[src/rtl/uart_wb_bridge.sv]
// UART byte-frame command decoder driving single classic Wishbone read/write cycles.
// Frames: 'W' addr d3 d2 d1 d0 / 'R' addr; replies 'K' [+4 data bytes], 'E' or '?'.
module uart_wb_bridge #(
  parameter int unsigned WB_TIMEOUT = 1024,
  parameter int unsigned MAX_RETRY  = 3,
  parameter int unsigned RX_TIMEOUT = 100000
) (
  input  logic        clk,
  input  logic        rst,
  input  logic [7:0]  rxData,
  input  logic        rxReady,
  input  logic        rxParityError,
  input  logic        rxProtocolError,
  output logic        clearFlags,
  output logic [7:0]  txData,
  output logic        startTx,
  input  logic        txReady,
  input  logic [31:0] wbRData,
  input  logic        wbAck,
  input  logic        wbErr,
  input  logic        wbRty,
  output logic        wbRst,
  output logic [7:0]  wbAddr,
  output logic [3:0]  wbSel,
  output logic        wbWe,
  output logic [31:0] wbWData,
  output logic        wbCycle,
  output logic        wbStrobe,
  output logic [2:0]  wbCti,
  output logic [1:0]  wbBte
);

  localparam int unsigned RXW = $clog2(RX_TIMEOUT + 1);
  localparam int unsigned WBW = $clog2(WB_TIMEOUT + 1);
  localparam int unsigned RTW = $clog2(MAX_RETRY + 2);
  localparam logic [RXW-1:0] RX_LAST  = RXW'(RX_TIMEOUT - 1);
  localparam logic [WBW-1:0] WB_LAST  = WBW'(WB_TIMEOUT - 1);
  localparam logic [RTW-1:0] RETRY_MX = RTW'(MAX_RETRY);

  localparam logic [7:0] CMD_WR  = 8'h57;
  localparam logic [7:0] CMD_RD  = 8'h52;
  localparam logic [7:0] RSP_OK  = 8'h4B;
  localparam logic [7:0] RSP_ERR = 8'h45;
  localparam logic [7:0] RSP_UNK = 8'h3F;

  typedef enum logic [2:0] {
    S_IDLE        = 3'd0,
    S_GET_ADDR    = 3'd1,
    S_GET_DATA    = 3'd2,
    S_WB_CYCLE    = 3'd3,
    S_SEND_STATUS = 3'd4,
    S_SEND_DATA   = 3'd5
  } state_e;

  typedef enum logic [1:0] {
    TX_SEND = 2'd0,
    TX_FALL = 2'd1,
    TX_RISE = 2'd2
  } tx_ph_e;

  state_e         state_q, state_d;
  tx_ph_e         tx_ph_q, tx_ph_d;
  logic           we_q, we_d;
  logic [7:0]     addr_q, addr_d;
  logic [31:0]    wdata_q, wdata_d;
  logic [31:0]    rdata_q, rdata_d;
  logic [7:0]     status_q, status_d;
  logic [1:0]     byte_cnt_q, byte_cnt_d;
  logic [RXW-1:0] rx_cnt_q, rx_cnt_d;
  logic [WBW-1:0] wb_cnt_q, wb_cnt_d;
  logic [RTW-1:0] retry_q, retry_d;
  logic           cyc_q, cyc_d;
  logic [7:0]     tx_data_q, tx_data_d;
  logic           start_tx_q, start_tx_d;
  logic           clear_q, clear_d;

  logic           rx_err_s, rx_tmo_s, cmd_ok_s;
  logic           wb_err_s, wb_rty_s, wb_ack_s, wb_tmo_s, wb_done_s, retry_last_s;
  logic           tx_done_s;
  logic [7:0]     tx_byte_s;

  // Sticky UART flags stay high until our clear lands, so ignore them while the clear pulse is out.
  assign rx_err_s     = (rxParityError | rxProtocolError) & ~clear_q;
  assign rx_tmo_s     = (rx_cnt_q == RX_LAST);
  assign cmd_ok_s     = (rxData == CMD_WR) | (rxData == CMD_RD);
  assign wb_err_s     = cyc_q & wbErr;
  assign wb_rty_s     = cyc_q & ~wbErr & wbRty;
  assign wb_ack_s     = cyc_q & ~wbErr & ~wbRty & wbAck;
  assign wb_tmo_s     = cyc_q & ~wbErr & ~wbRty & ~wbAck & (wb_cnt_q == WB_LAST);
  assign retry_last_s = (retry_q == RETRY_MX);
  assign wb_done_s    = wb_err_s | wb_ack_s | wb_tmo_s | (wb_rty_s & retry_last_s);
  assign tx_done_s    = (tx_ph_q == TX_RISE) & txReady;
  assign tx_byte_s    = (state_q == S_SEND_DATA) ? rdata_q[31:24] : status_q;

  // State register.
  always_ff @(posedge clk) begin
    if (rst) begin
      state_q <= S_IDLE;
    end else begin
      state_q <= state_d;
    end
  end

  // Next-state logic.
  always_comb begin
    state_d = state_q;
    case (state_q)
      S_IDLE: begin
        if (rx_err_s)     state_d = S_IDLE;
        else if (rxReady) state_d = cmd_ok_s ? S_GET_ADDR : S_SEND_STATUS;
        else              state_d = S_IDLE;
      end
      S_GET_ADDR: begin
        if (rx_err_s || rx_tmo_s) state_d = S_IDLE;
        else if (rxReady)         state_d = we_q ? S_GET_DATA : S_WB_CYCLE;
        else                      state_d = S_GET_ADDR;
      end
      S_GET_DATA: begin
        if (rx_err_s || rx_tmo_s)                state_d = S_IDLE;
        else if (rxReady && byte_cnt_q == 2'd3)  state_d = S_WB_CYCLE;
        else                                     state_d = S_GET_DATA;
      end
      S_WB_CYCLE: begin
        if (wb_done_s) state_d = S_SEND_STATUS;
        else           state_d = S_WB_CYCLE;
      end
      S_SEND_STATUS: begin
        if (tx_done_s) state_d = (!we_q && status_q == RSP_OK) ? S_SEND_DATA : S_IDLE;
        else           state_d = S_SEND_STATUS;
      end
      S_SEND_DATA: begin
        if (tx_done_s && byte_cnt_q == 2'd3) state_d = S_IDLE;
        else                                 state_d = S_SEND_DATA;
      end
      default: state_d = S_IDLE;
    endcase
  end

  // Datapath and output next values.
  always_comb begin
    we_d       = we_q;
    addr_d     = addr_q;
    wdata_d    = wdata_q;
    rdata_d    = rdata_q;
    status_d   = status_q;
    byte_cnt_d = byte_cnt_q;
    rx_cnt_d   = RXW'(0);
    wb_cnt_d   = wb_cnt_q;
    retry_d    = retry_q;
    cyc_d      = 1'b0;
    tx_ph_d    = tx_ph_q;
    tx_data_d  = tx_data_q;
    start_tx_d = 1'b0;
    clear_d    = 1'b0;
    case (state_q)
      S_IDLE: begin
        byte_cnt_d = 2'd0;
        retry_d    = RTW'(0);
        tx_ph_d    = TX_SEND;
        if (rx_err_s) begin
          clear_d = 1'b1;
        end else if (rxReady) begin
          if (cmd_ok_s) we_d     = (rxData == CMD_WR);
          else          status_d = RSP_UNK;
        end else begin
          we_d = we_q;
        end
      end
      S_GET_ADDR, S_GET_DATA: begin
        if (rx_err_s) begin
          clear_d = 1'b1;
        end else if (rx_tmo_s) begin
          rx_cnt_d = RXW'(0);
        end else if (rxReady) begin
          if (state_q == S_GET_ADDR) begin
            addr_d = rxData;
          end else begin
            wdata_d    = {wdata_q[23:0], rxData};
            byte_cnt_d = byte_cnt_q + 2'd1;
          end
        end else begin
          rx_cnt_d = rx_cnt_q + RXW'(1);
        end
      end
      S_WB_CYCLE: begin
        // A low cyc_q here is either entry or the one idle cycle after a retry: (re)issue.
        if (!cyc_q) begin
          cyc_d    = 1'b1;
          wb_cnt_d = WBW'(0);
        end else if (wb_err_s) begin
          status_d = RSP_ERR;
        end else if (wb_rty_s) begin
          if (retry_last_s) status_d = RSP_ERR;
          else              retry_d  = retry_q + RTW'(1);
        end else if (wb_ack_s) begin
          status_d = RSP_OK;
          rdata_d  = we_q ? rdata_q : wbRData;
        end else if (wb_tmo_s) begin
          status_d = RSP_ERR;
        end else begin
          cyc_d    = 1'b1;
          wb_cnt_d = wb_cnt_q + WBW'(1);
        end
      end
      S_SEND_STATUS, S_SEND_DATA: begin
        case (tx_ph_q)
          TX_SEND: begin
            if (txReady) begin
              start_tx_d = 1'b1;
              tx_data_d  = tx_byte_s;
              tx_ph_d    = TX_FALL;
              rdata_d    = (state_q == S_SEND_DATA) ? {rdata_q[23:0], 8'h00} : rdata_q;
            end else begin
              tx_ph_d = TX_SEND;
            end
          end
          TX_FALL: tx_ph_d = txReady ? TX_FALL : TX_RISE;
          TX_RISE: begin
            if (txReady) begin
              tx_ph_d    = TX_SEND;
              byte_cnt_d = (state_q == S_SEND_STATUS) ? 2'd0 : byte_cnt_q + 2'd1;
            end else begin
              tx_ph_d = TX_RISE;
            end
          end
          default: tx_ph_d = TX_SEND;
        endcase
      end
      default: tx_ph_d = TX_SEND;
    endcase
  end

  // Datapath registers.
  always_ff @(posedge clk) begin
    if (rst) begin
      tx_ph_q    <= TX_SEND;
      we_q       <= 1'b0;
      addr_q     <= 8'h00;
      wdata_q    <= 32'h0000_0000;
      rdata_q    <= 32'h0000_0000;
      status_q   <= 8'h00;
      byte_cnt_q <= 2'd0;
      rx_cnt_q   <= RXW'(0);
      wb_cnt_q   <= WBW'(0);
      retry_q    <= RTW'(0);
      cyc_q      <= 1'b0;
      tx_data_q  <= 8'h00;
      start_tx_q <= 1'b0;
      clear_q    <= 1'b0;
    end else begin
      tx_ph_q    <= tx_ph_d;
      we_q       <= we_d;
      addr_q     <= addr_d;
      wdata_q    <= wdata_d;
      rdata_q    <= rdata_d;
      status_q   <= status_d;
      byte_cnt_q <= byte_cnt_d;
      rx_cnt_q   <= rx_cnt_d;
      wb_cnt_q   <= wb_cnt_d;
      retry_q    <= retry_d;
      cyc_q      <= cyc_d;
      tx_data_q  <= tx_data_d;
      start_tx_q <= start_tx_d;
      clear_q    <= clear_d;
    end
  end

  // Reset must kill an in-flight bus cycle immediately, not at the next edge.
  assign wbCycle    = cyc_q & ~rst;
  assign wbStrobe   = cyc_q & ~rst;
  assign wbWe       = we_q;
  assign wbAddr     = addr_q;
  assign wbWData    = wdata_q;
  assign wbSel      = 4'hF;
  assign wbCti      = 3'b000;
  assign wbBte      = 2'b00;
  assign wbRst      = rst;
  assign txData     = tx_data_q;
  assign startTx    = start_tx_q;
  assign clearFlags = clear_q;

endmodule

[config.mk]
export PLATFORM = asap7
export DESIGN_NAME = uart_wb_bridge
export DESIGN_NICKNAME = d
export VERILOG_FILES = /design/src/rtl/uart_wb_bridge.sv
export SDC_FILE = /design/constraint.sdc
export NUM_CORES = 1
export LEC_CHECK = 0
export BUFFER_PORTS_ARGS = -buffer_cell BUFx2_ASAP7_75t_R
export CAP_MARGIN = 5
export CORE_UTILIZATION = 32
export CORNER = WC
export CTS_BUF_LIST = BUFx4_ASAP7_75t_R
export DETAILED_ROUTE_END_ITERATION = 6
export PLACE_DENSITY = 0.57
export SYNTH_ARGS = -nofsm -noshare
export SYNTH_HDL_FRONTEND = slang
export SYNTH_SLANG_ARGS = --single-unit
[constraint.sdc]
# times in ps, capacitances in fF
create_clock -name clk -period 480 [get_ports clk]
set_clock_uncertainty 20 [all_clocks]
set_input_delay 0 -clock clk [delete_from_list [all_inputs] [get_ports clk]]
set_output_delay 0 -clock clk [all_outputs]
set_load 10 [all_outputs]
# After elaboration in Yosys (flattened, before gate mapping)
# Index checks and enable logic that the tools add are counted.
# classes
eq_ne	38
add_sub_neg	4
reduce_logical	27
muxes	63
bitwise	29
# ops
operator	n
2-to-1 mux 32 bit	8
2-to-1 mux 8 bit	10
case mux 32 bit (2 select lines)	1
2-to-1 mux 11 bit	5
inequality test 2 bit (second input constant)	21
2-to-1 mux 3 bit	11
== test 8 x 7 -> 1 bit (second input constant)	3
2-to-1 mux 2 bit	12
AND reduction 5 bit	4
case mux 3 bit (6 select lines)	1
adder 17 x 1 -> 17 bit (second input constant)	1
== test 17 bit (second input constant)	1
case mux 8 bit (2 select lines)	1
AND reduction 7 bit	2
NOT 1 bit	13
case mux 2 bit (3 select lines)	2
adder 11 x 1 -> 11 bit (second input constant)	1
bitwise AND 1 bit	11
== test 11 x 10 -> 1 bit (second input constant)	1
2-to-1 mux 1 bit	10
== test 3 x 2 -> 1 bit (second input constant)	3
AND reduction 9 bit	1
OR reduction 3 bit	3
OR reduction 2 bit	4
other kinds (22)	31
# word_totals
register_bits	130
inputBits	49
wordCells	176
out_inout_bits	63

# Depth between registers and ports, before layout
# Gate-level depths: netlist (run 1).
# depth
ltp_word	11
depth_mapped	8
mapped_depth_nobuf	6

# Worst setup path before layout (run 1)
# Ideal clock, no wire load.
# synth_timing
path_kind	reg2reg
from	register rx_cnt_q[0]
to	register rx_cnt_q[16]
period_less_slack_ps	528.0
arrival_ps	480.4
setup_time_ps	27.6
path_slack_ps	-48.0
stages_incl_launch_ff	7
required_ps	432.4
path_cell_list	DFFHQNx1 -> OR5x2 -> OR4x2 -> OR4x1 -> OR3x1 -> XOR2x2 -> AND2x4
# synth_via
elab_chain_cells	2
# synth_lines
element	line_no	source
start: declaration	69	logic [RXW-1:0] rx_cnt_q, rx_cnt_d;
start signal: assignment	258	rx_cnt_q <= rx_cnt_d;
parallel branches: the longest is 2 deep, another holds adder 17 x 1 -> 17 bit	-	
# Parallel ways; which one is timed is not known.
# A chain may end at the register's enable or synchronous reset.

# Worst setup path in the final report (run 1)
# layout_timing
from	register rx_cnt_q[4]
to	register wdata_q[28], in the netlist wbWData[28]
# layout_via
elab_chain_cells	3
# layout_lines
element	line_no	source
== test 17 bit	84	assign rx_tmo_s = (rx_cnt_q == RX_LAST);
NOT 1 bit (no source line)	-	
AND reduction 5 bit (no source line)	-	
end signal: assignment	254	wdata_q <= wdata_d;
end: declaration	65	logic [31:0] wdata_q, wdata_d;
# Every way passes these cells.

==> results of run 1 <==
-- path summary, 6_finish.rpt --
check | startpoint | end | slack (ps) | cells past startpoint
worst max-delay path | rx_cnt_q[4] | wbWData[28] | -6 | 6
worst min-delay path | wbRData[23] | rdata_q[23] | 8 | 7
worst max register to register | rx_cnt_q[4] | wbWData[28] | -6 | 6
worst min register to register | rdata_q[14] | rdata_q[14] | 64 | 1
-- state kept, by name, summed over array words and instances (netlist names) --
register and count:
startTx 1, cyc_q 1, wb_cnt_q 11, tx_ph_q 2, rx_cnt_q 17, status_q 5
wbWe 1, wbWData 32, clearFlags 1, retry_q 3, rdata_q 32, txData 8
byte_cnt_q 2, wbAddr 8, state_q 3
-- power groups by stage --
stage | Sequential [mW] | Clock, mW | Combinational, mW
after floorplan | 0.267 | 0 | 0.0459
after CTS | 0.257 | 0.172 | 0.0705
after global placement | 0.268 | 0 | 0.0525
after global routing | 0.257 | 0.180 | 0.0757
final | 0.257 | 0.169 | 0.0721
after detailed placement | 0.268 | 0 | 0.0525
-- per-layer routing --
layer | GRT usage | up-vias | part of all wire
M1 | - | 2921 | -
M2 | 0.145 | 3784 | 0.41
M3 | 0.124 | 274 | 0.47
M4 | 0.0191 | 88 | 0.062
M5 | 0.0245 | 0 | 0.048
M6 | 0 | 0 | 0
M7 | 0 | - | 0
-- placed cells by master (no fill, tap or decap), drive strengths merged, types with 7 or more instances in the layout --
cell	n
BUF	332
DFFHQN	127
INV	102
OA211	76
AO21	50
NAND2	49
AND3	38
AOI211	30
OA21	27
NOR2	22
OR2	17
OR3	16
AND2	14
AOI21	11
OR4	11
OAI21	9
AND4	7
-- final cells by class --
type,count,area (µm²),area share
multi-input cells,405,43.5,0.375
flip-flops and latches,127,37.0,0.319
repair buffers,315,24.0,0.207
inverters,89,3.94,0.0339
well taps,128,3.73,0.0322
clock inverters,15,1.78,0.0153
clock buffers,17,1.74,0.0149
tie cells,9,0.394,0.00339
-- metrics by stage --
| stage | instance area (µm²) | worst slack [ps] | TNS (ps) | total power [mW] | hold WS (ps) |
|---|---|---|---|---|---|
| floorplan | 97.1 | -47.7 | -1945 | 0.313 | 15.1 |
| global placement | 100 | 0.568 | 0 | 0.320 | 41.0 |
| detailed placement | 100 | -4.86 | -31.1 | 0.320 | 40.6 |
| CTS | 115 | -6.40 | -133 | 0.500 | 1.04 |
| global route | 116 | -19.5 | -719 | 0.513 | 0.638 |
| finish | 116 | -6.25 | -138 | 0.499 | 8.37 |
-- tightest hold or removal path, cell delays in order --
cell,delay (ps)
BUFx2,23
BUFx2,26
BUFx2,28
NAND2x1,15
BUFx2,25
OA211x2,33
AOI211x1,14
-- kinds of logic (layout without fill, tap and decap cells) --
family,after synthesis,after routing,share of synthesized area
DFF,127,127,0.384
and+or+nand+nor,184,184,0.177
xor gates and xnor gates,5,5,0.00831
other,2,9,0.000907
buffers and inverters,200,436,0.167
AOI/OAI and AO/OA,216,216,0.263
-- timing repair --
action	in CTS	in global routing
setup endpoints to repair	25	52
cloned	0	1
hold buffers	156	4
hold endpoints to repair	95	6
setup buffers	1	4
pin swaps	5	10
gates resized for setup	3	8
==> results.md, run 1 <==
- Final core occ: 0.388
- Rows: 64
- Core area: between 200 and 300 µm²
- Worst hold-check path type: primary input to flop
- Switching share of total power: 0.294
- Inst Count DP: 907
- Detailed Routing Iterations Pass 1: 4
- Relative slew slack: 0.322
- RSZ-0062 raised after global routing: true
- Violated checks: setup timing
- CP bufs+invs: 1
- Iter 0 DRT Violations: around 170
- Yosys top cell area share: 0.384
- Max H-tree Level: 4
- Final period util: 1.01
- Worst vdd ir: between 0.001 and 0.0015 V
- Die width: between 15 and 20 µm
- Diodes inserted: 0
- Cell taking the most area after synthesis: DFFHQNx1
- Final std cells w/o fill: 1105
- Vias: slightly above 7k
- Initial core utilization: 0.322
- #FFs+latches synth: about 130
- I/O pin total: 112
- P_leak: ~1600 nW
- M4 Wirelength: about 120 µm
- CP top delay family: simple AND/OR/NAND/NOR gates
- Cell Area, Synth: 96.5 µm²
- Gp weighted congestion: 0.533
- Worst-margin pin slew: between 200 and 250 ps
- Layout cell share with drive strength beyond 1: 0.509
- WL M2: approximately 800 µm
- Post-synth top cells: DFFHQNx1, INVx1, OA211x2, BUFx2, AO21x1
- Drt drc: 0
- Crit path largest cell delay: 94 ps
- Top FF cell, synth: DFFHQNx1
- First-pass GRT wire length: roughly 3000 µm
- Cell count after synthesis: ~730
- Synth Warn #: 1
- Crit path required time: around 550 ps
- FILL cells: ~1.5k
- Asr flop ratio synth: 0
- Setup-failing EPs final: 39
- Slowest cell on crit path: OR5x2
- Chip Height: just under 20 µm
- CTS tree: done
- Vias in the first global route: slightly below 7k
- Sequential share of power: 0.516
- Sequential area share after synthesis: 0.384
- Crit. End Element: flop
- P&R area growth vs syn: 20.3%
- Post-DP HPWL: ~1300 µm
- CTS sink cnt: approximately 130
- Remaining Overflow, GRT: 0
- Synth cell types: 38
- Longest Clk Path Bufs: 2
- Die Footprint: 375 µm²
- # nets final: about 1.0k
- Routed vias/inst: around 6.4
- Internal power: 350 µW
- Comb power frac: 0.145
- Worst skew pair latency: 111 ps
- Synthesized area per cell: roughly 0.13 µm²
- Worst setup path category: flop to flop
- Number of buffers created by CTS: 17
- Pwr Density: approximately 4300 nW/µm²
- Routed WL: roughly 2000 µm
- Largest net degree at the start of global routing: between 60 and 70
- Buffers on Ports: 102
- Net Switching: approximately 150 µW
- Clock slew seen by the registers of the worst setup and hold paths: ~37 ps
- Worst setup margin: -6.25 ps
- Achievable frequency: between 2000 and 2500 MHz
- Tot GR Track Use: 0.0639
- CP Max Fanout: 18
- DRT antenna net count: 0
- Clock power share: 0.340
- Element type at the critical path start: flop
- Max-cap viol count: 0
- Status: complete, but fails checks
- Root buffer cell: BUFx4
- Count leader, synth: DFFHQNx1
- Pins over their slew limit: 0
- Area contributors post-synth: DFFHQNx1, OA211x2, BUFx6f, AOI211x1, AO21x1
- Wire per inst: around 1.8 µm
- DR WL M3: 923 µm
- Period minus WS final: 486 ps
- Final Hold Vio Count: 0
- Crit path cell chain: OR5x2, OR5x1, OA21x2, NAND2x2, BUFx6f, OA211x2
- CP arrival: 556 ps
Power figures use the tool's default switching activity.
==> run 2: changes to the inputs <==
--- a/config.mk
+++ b/config.mk
@@ -12,6 +12,7 @@
 export CTS_BUF_LIST = BUFx4_ASAP7_75t_R
 export DETAILED_ROUTE_END_ITERATION = 6
 export PLACE_DENSITY = 0.57
+export RECOVER_POWER = 50
 export SYNTH_ARGS = -nofsm -noshare
 export SYNTH_HDL_FRONTEND = slang
 export SYNTH_SLANG_ARGS = --single-unit
==> results.md, run 2 (synthesized netlist as in run 1, its figures left out) <==
- First-pass GRT wire length: 3090 µm (unchanged)
- Achievable frequency: 2060 MHz (about the same)
- Detailed Routing Iterations Pass 1: 4 (unchanged)
- Chip Height: 19.4 µm (unchanged)
- Diodes inserted: 0 (unchanged)
- Vias in the first global route: 6734 (unchanged)
- CTS sink cnt: 127 (unchanged)
- Wire per inst: 1.75 µm (-0.51%)
- Post-DP HPWL: 1270 µm (unchanged)
- P&R area growth vs syn: 20.3% (about the same)
- I/O pin total: 112 (unchanged)
- Switching share of total power: 0.294 (-0.000337)
- Iter 0 DRT Violations: 159 (-5.4%)
- Gp weighted congestion: 0.533 (unchanged)
- Inst Count DP: 907 (unchanged)
- Longest Clk Path Bufs: 2 (unchanged)
- CTS tree: done
- Routed vias/inst: 6.36 (-0.62%)
- P_leak: 1570 nW (-0.17%)
- CP top delay family: simple AND/OR/NAND/NOR gates
- Most frequent cells in the layout: BUFx2, DFFHQNx1, INVx1, OA211x2, AO21x1
- Max H-tree Level: 4 (unchanged)
- RSZ-0062 raised after global routing: true
- # nets final: 1013 (unchanged)
- Final period util: 1.01 (about the same)
- Max-cap viol count: 0 (unchanged)
- Worst-margin pin slew: 339 ps (+122 ps)
- Reg-to-reg setup timing slack: -6 ps (about the same)
- Crit path required time: 549 ps (about the same)
- RR Endpoint: wbWData[28]
- Die width: 19.4 µm (unchanged)
- Routed WL: 1940 µm (-0.51%)
- Sequential share of power: 0.516 (about the same)
- Worst vdd ir: 0.00132 V (-0.15%)
- Post-place setup slack: -4.86 ps (unchanged)
- Crit path cell chain: OR5x2, OR5x1, OA21x2, NAND2x2, BUFx6f, OA211x2
- Internal power: 350 µW (about the same)
- Pins over their slew limit: 43 (+43)
- Reg2Reg Depth: 6 (unchanged)
- Setup-failing EPs final: 39 (unchanged)
- Relative slew slack: -0.0582 (-0.381)
- Number of buffers created by CTS: 17 (unchanged)
- FF-to-FF Start: rx_cnt_q[4]
- Die Footprint: 375 µm² (unchanged)
- Tot GR Track Use: 0.0639 (unchanged)
- Crit path largest cell delay: 94 ps (about the same)
- Final Hold Vio Count: 0 (unchanged)
- Initial core utilization: 0.322 (unchanged)
- Rows: 64 (unchanged)
- Buffers on Ports: 102 (unchanged)
- Status: complete, but fails checks
- DRT antenna net count: 0 (unchanged)
- Element type at the critical path start: flop
- Drt drc: 0 (unchanged)
- Hold Startpoint: wbRData[23]
- Comb power frac: 0.145 (about the same)
- Vias: 7023 (-0.62%)
- CP arrival: 556 ps (about the same)
- Remaining Overflow, GRT: 0 (unchanged)
- Worst hold endpoint: rdata_q[23]
- Clock slew seen by the registers of the worst setup and hold paths: 37 ps (about the same)
- CP Max Fanout: 18 (unchanged)
- CP bufs+invs: 1 (unchanged)
- Period minus WS final: 486 ps (-0.0421 ps)
- Worst setup margin: -6.21 ps (+0.0421 ps)
- FILL cells: 1460 (+0.069%)
- Root buffer cell: BUFx4
- Core area: 300 µm² (unchanged)
- Hold path cells: 7 (unchanged)
- Violated checks: slew limit, setup timing
- Worst hold-check path type: primary input to flop
- Worst skew pair latency: 111 ps (about the same)
- Worst setup path category: flop to flop
- Net Switching: 147 µW (-0.15%)
- Final std cells w/o fill: 1105 (unchanged)
- Slowest cell on crit path: OR5x2
- Clock power share: 0.339 (about the same)
- Largest net degree at the start of global routing: 66 (unchanged)
- Pwr Density: 4300 nW/µm² (about the same)
- Commonest non-fill, non-tap cell in the layout: BUFx2
- Layout cell share with drive strength beyond 1: 0.507 (-0.00205)
- Crit. End Element: flop
## run 2: tightest hold or removal path: cells and delay by family
family                 cells  cell delay [ps]
AOI/OAI and AO/OA          2               46
and+or+nand+nor            1               15
buffers and inverters      4              101
## run 2: worst max-delay path by stage
stage	from	to	slack, ps	cells past startpoint
3_3_place_gp	rx_cnt_q[4]	rx_cnt_q[16]	0.6	6
3_5_place_dp	rx_cnt_q[4]	rx_cnt_q[16]	-5	6
6_report	rx_cnt_q[4]	wbWData[28]	-6	6
5_1_grt	rx_cnt_q[4]	wbWData[31]	-20	6
4_1_cts	rx_cnt_q[4]	wbWData[10]	-6	6
2_1_floorplan	rx_cnt_q[0]	rx_cnt_q[16]	-48	6
## run 2: repair_timing
action | 4_1_cts | 5_1_grt
cloned | 0 | 1
hold endpoints to repair | 95 | 6
hold buffers | 156 | 4
pin swaps | 5 | 10
gates resized for setup | 3 | 8
setup buffers | 1 | 4
setup endpoints to repair | 25 | 52
## run 2: layer usage
| metal | track usage | routed length (µm) | share of wire |
|---|---|---|---|
| M2 | 0.145 | 810 | 0.42 |
| M3 | 0.124 | 913 | 0.47 |
| M4 | 0.0191 | 118 | 0.061 |
| M5 | 0.0245 | 94 | 0.049 |
| M6 | 0 | 0 | 0 |
| M7 | 0 | 0 | 0 |
## run 2: cell type report
cell class              instances  area, µm²  area share
multi-input cells             405       43.5       0.375
flip-flops and latches        127       37.0       0.319
repair buffers                315       24.0       0.206
inverters                      89       3.92      0.0338
well taps                     128       3.73      0.0322
clock inverters                15       1.78      0.0153
clock buffers                  17       1.74      0.0150
tie cells                       9      0.394     0.00339
## run 2: stage by stage
stage / cell area [µm²] / hold slack (ps) / TNS (ps) / util / total power, mW
finish: 116 / 8.61 / -146 / 0.387 / 0.499
global route: 116 / 0.638 / -891 / 0.387 / 0.513
CTS: 115 / 1.04 / -133 / 0.384 / 0.500
detailed placement: 100 / 40.6 / -31.1 / 0.334 / 0.320
global placement: 100 / 41.0 / 0 / 0.334 / 0.320
floorplan: 97.1 / 15.1 / -1945 / - / 0.313
## run 2: power by group through the flow
| stage | Clock, mW | Sequential [mW] | Combinational [mW] |
|---|---|---|---|
| after global placement | 0 | 0.268 | 0.0525 |
| after floorplan | 0 | 0.267 | 0.0459 |
| after global routing | 0.180 | 0.257 | 0.0757 |
| after CTS | 0.172 | 0.257 | 0.0705 |
| final | 0.169 | 0.257 | 0.0721 |
| after detailed placement | 0 | 0.268 | 0.0525 |
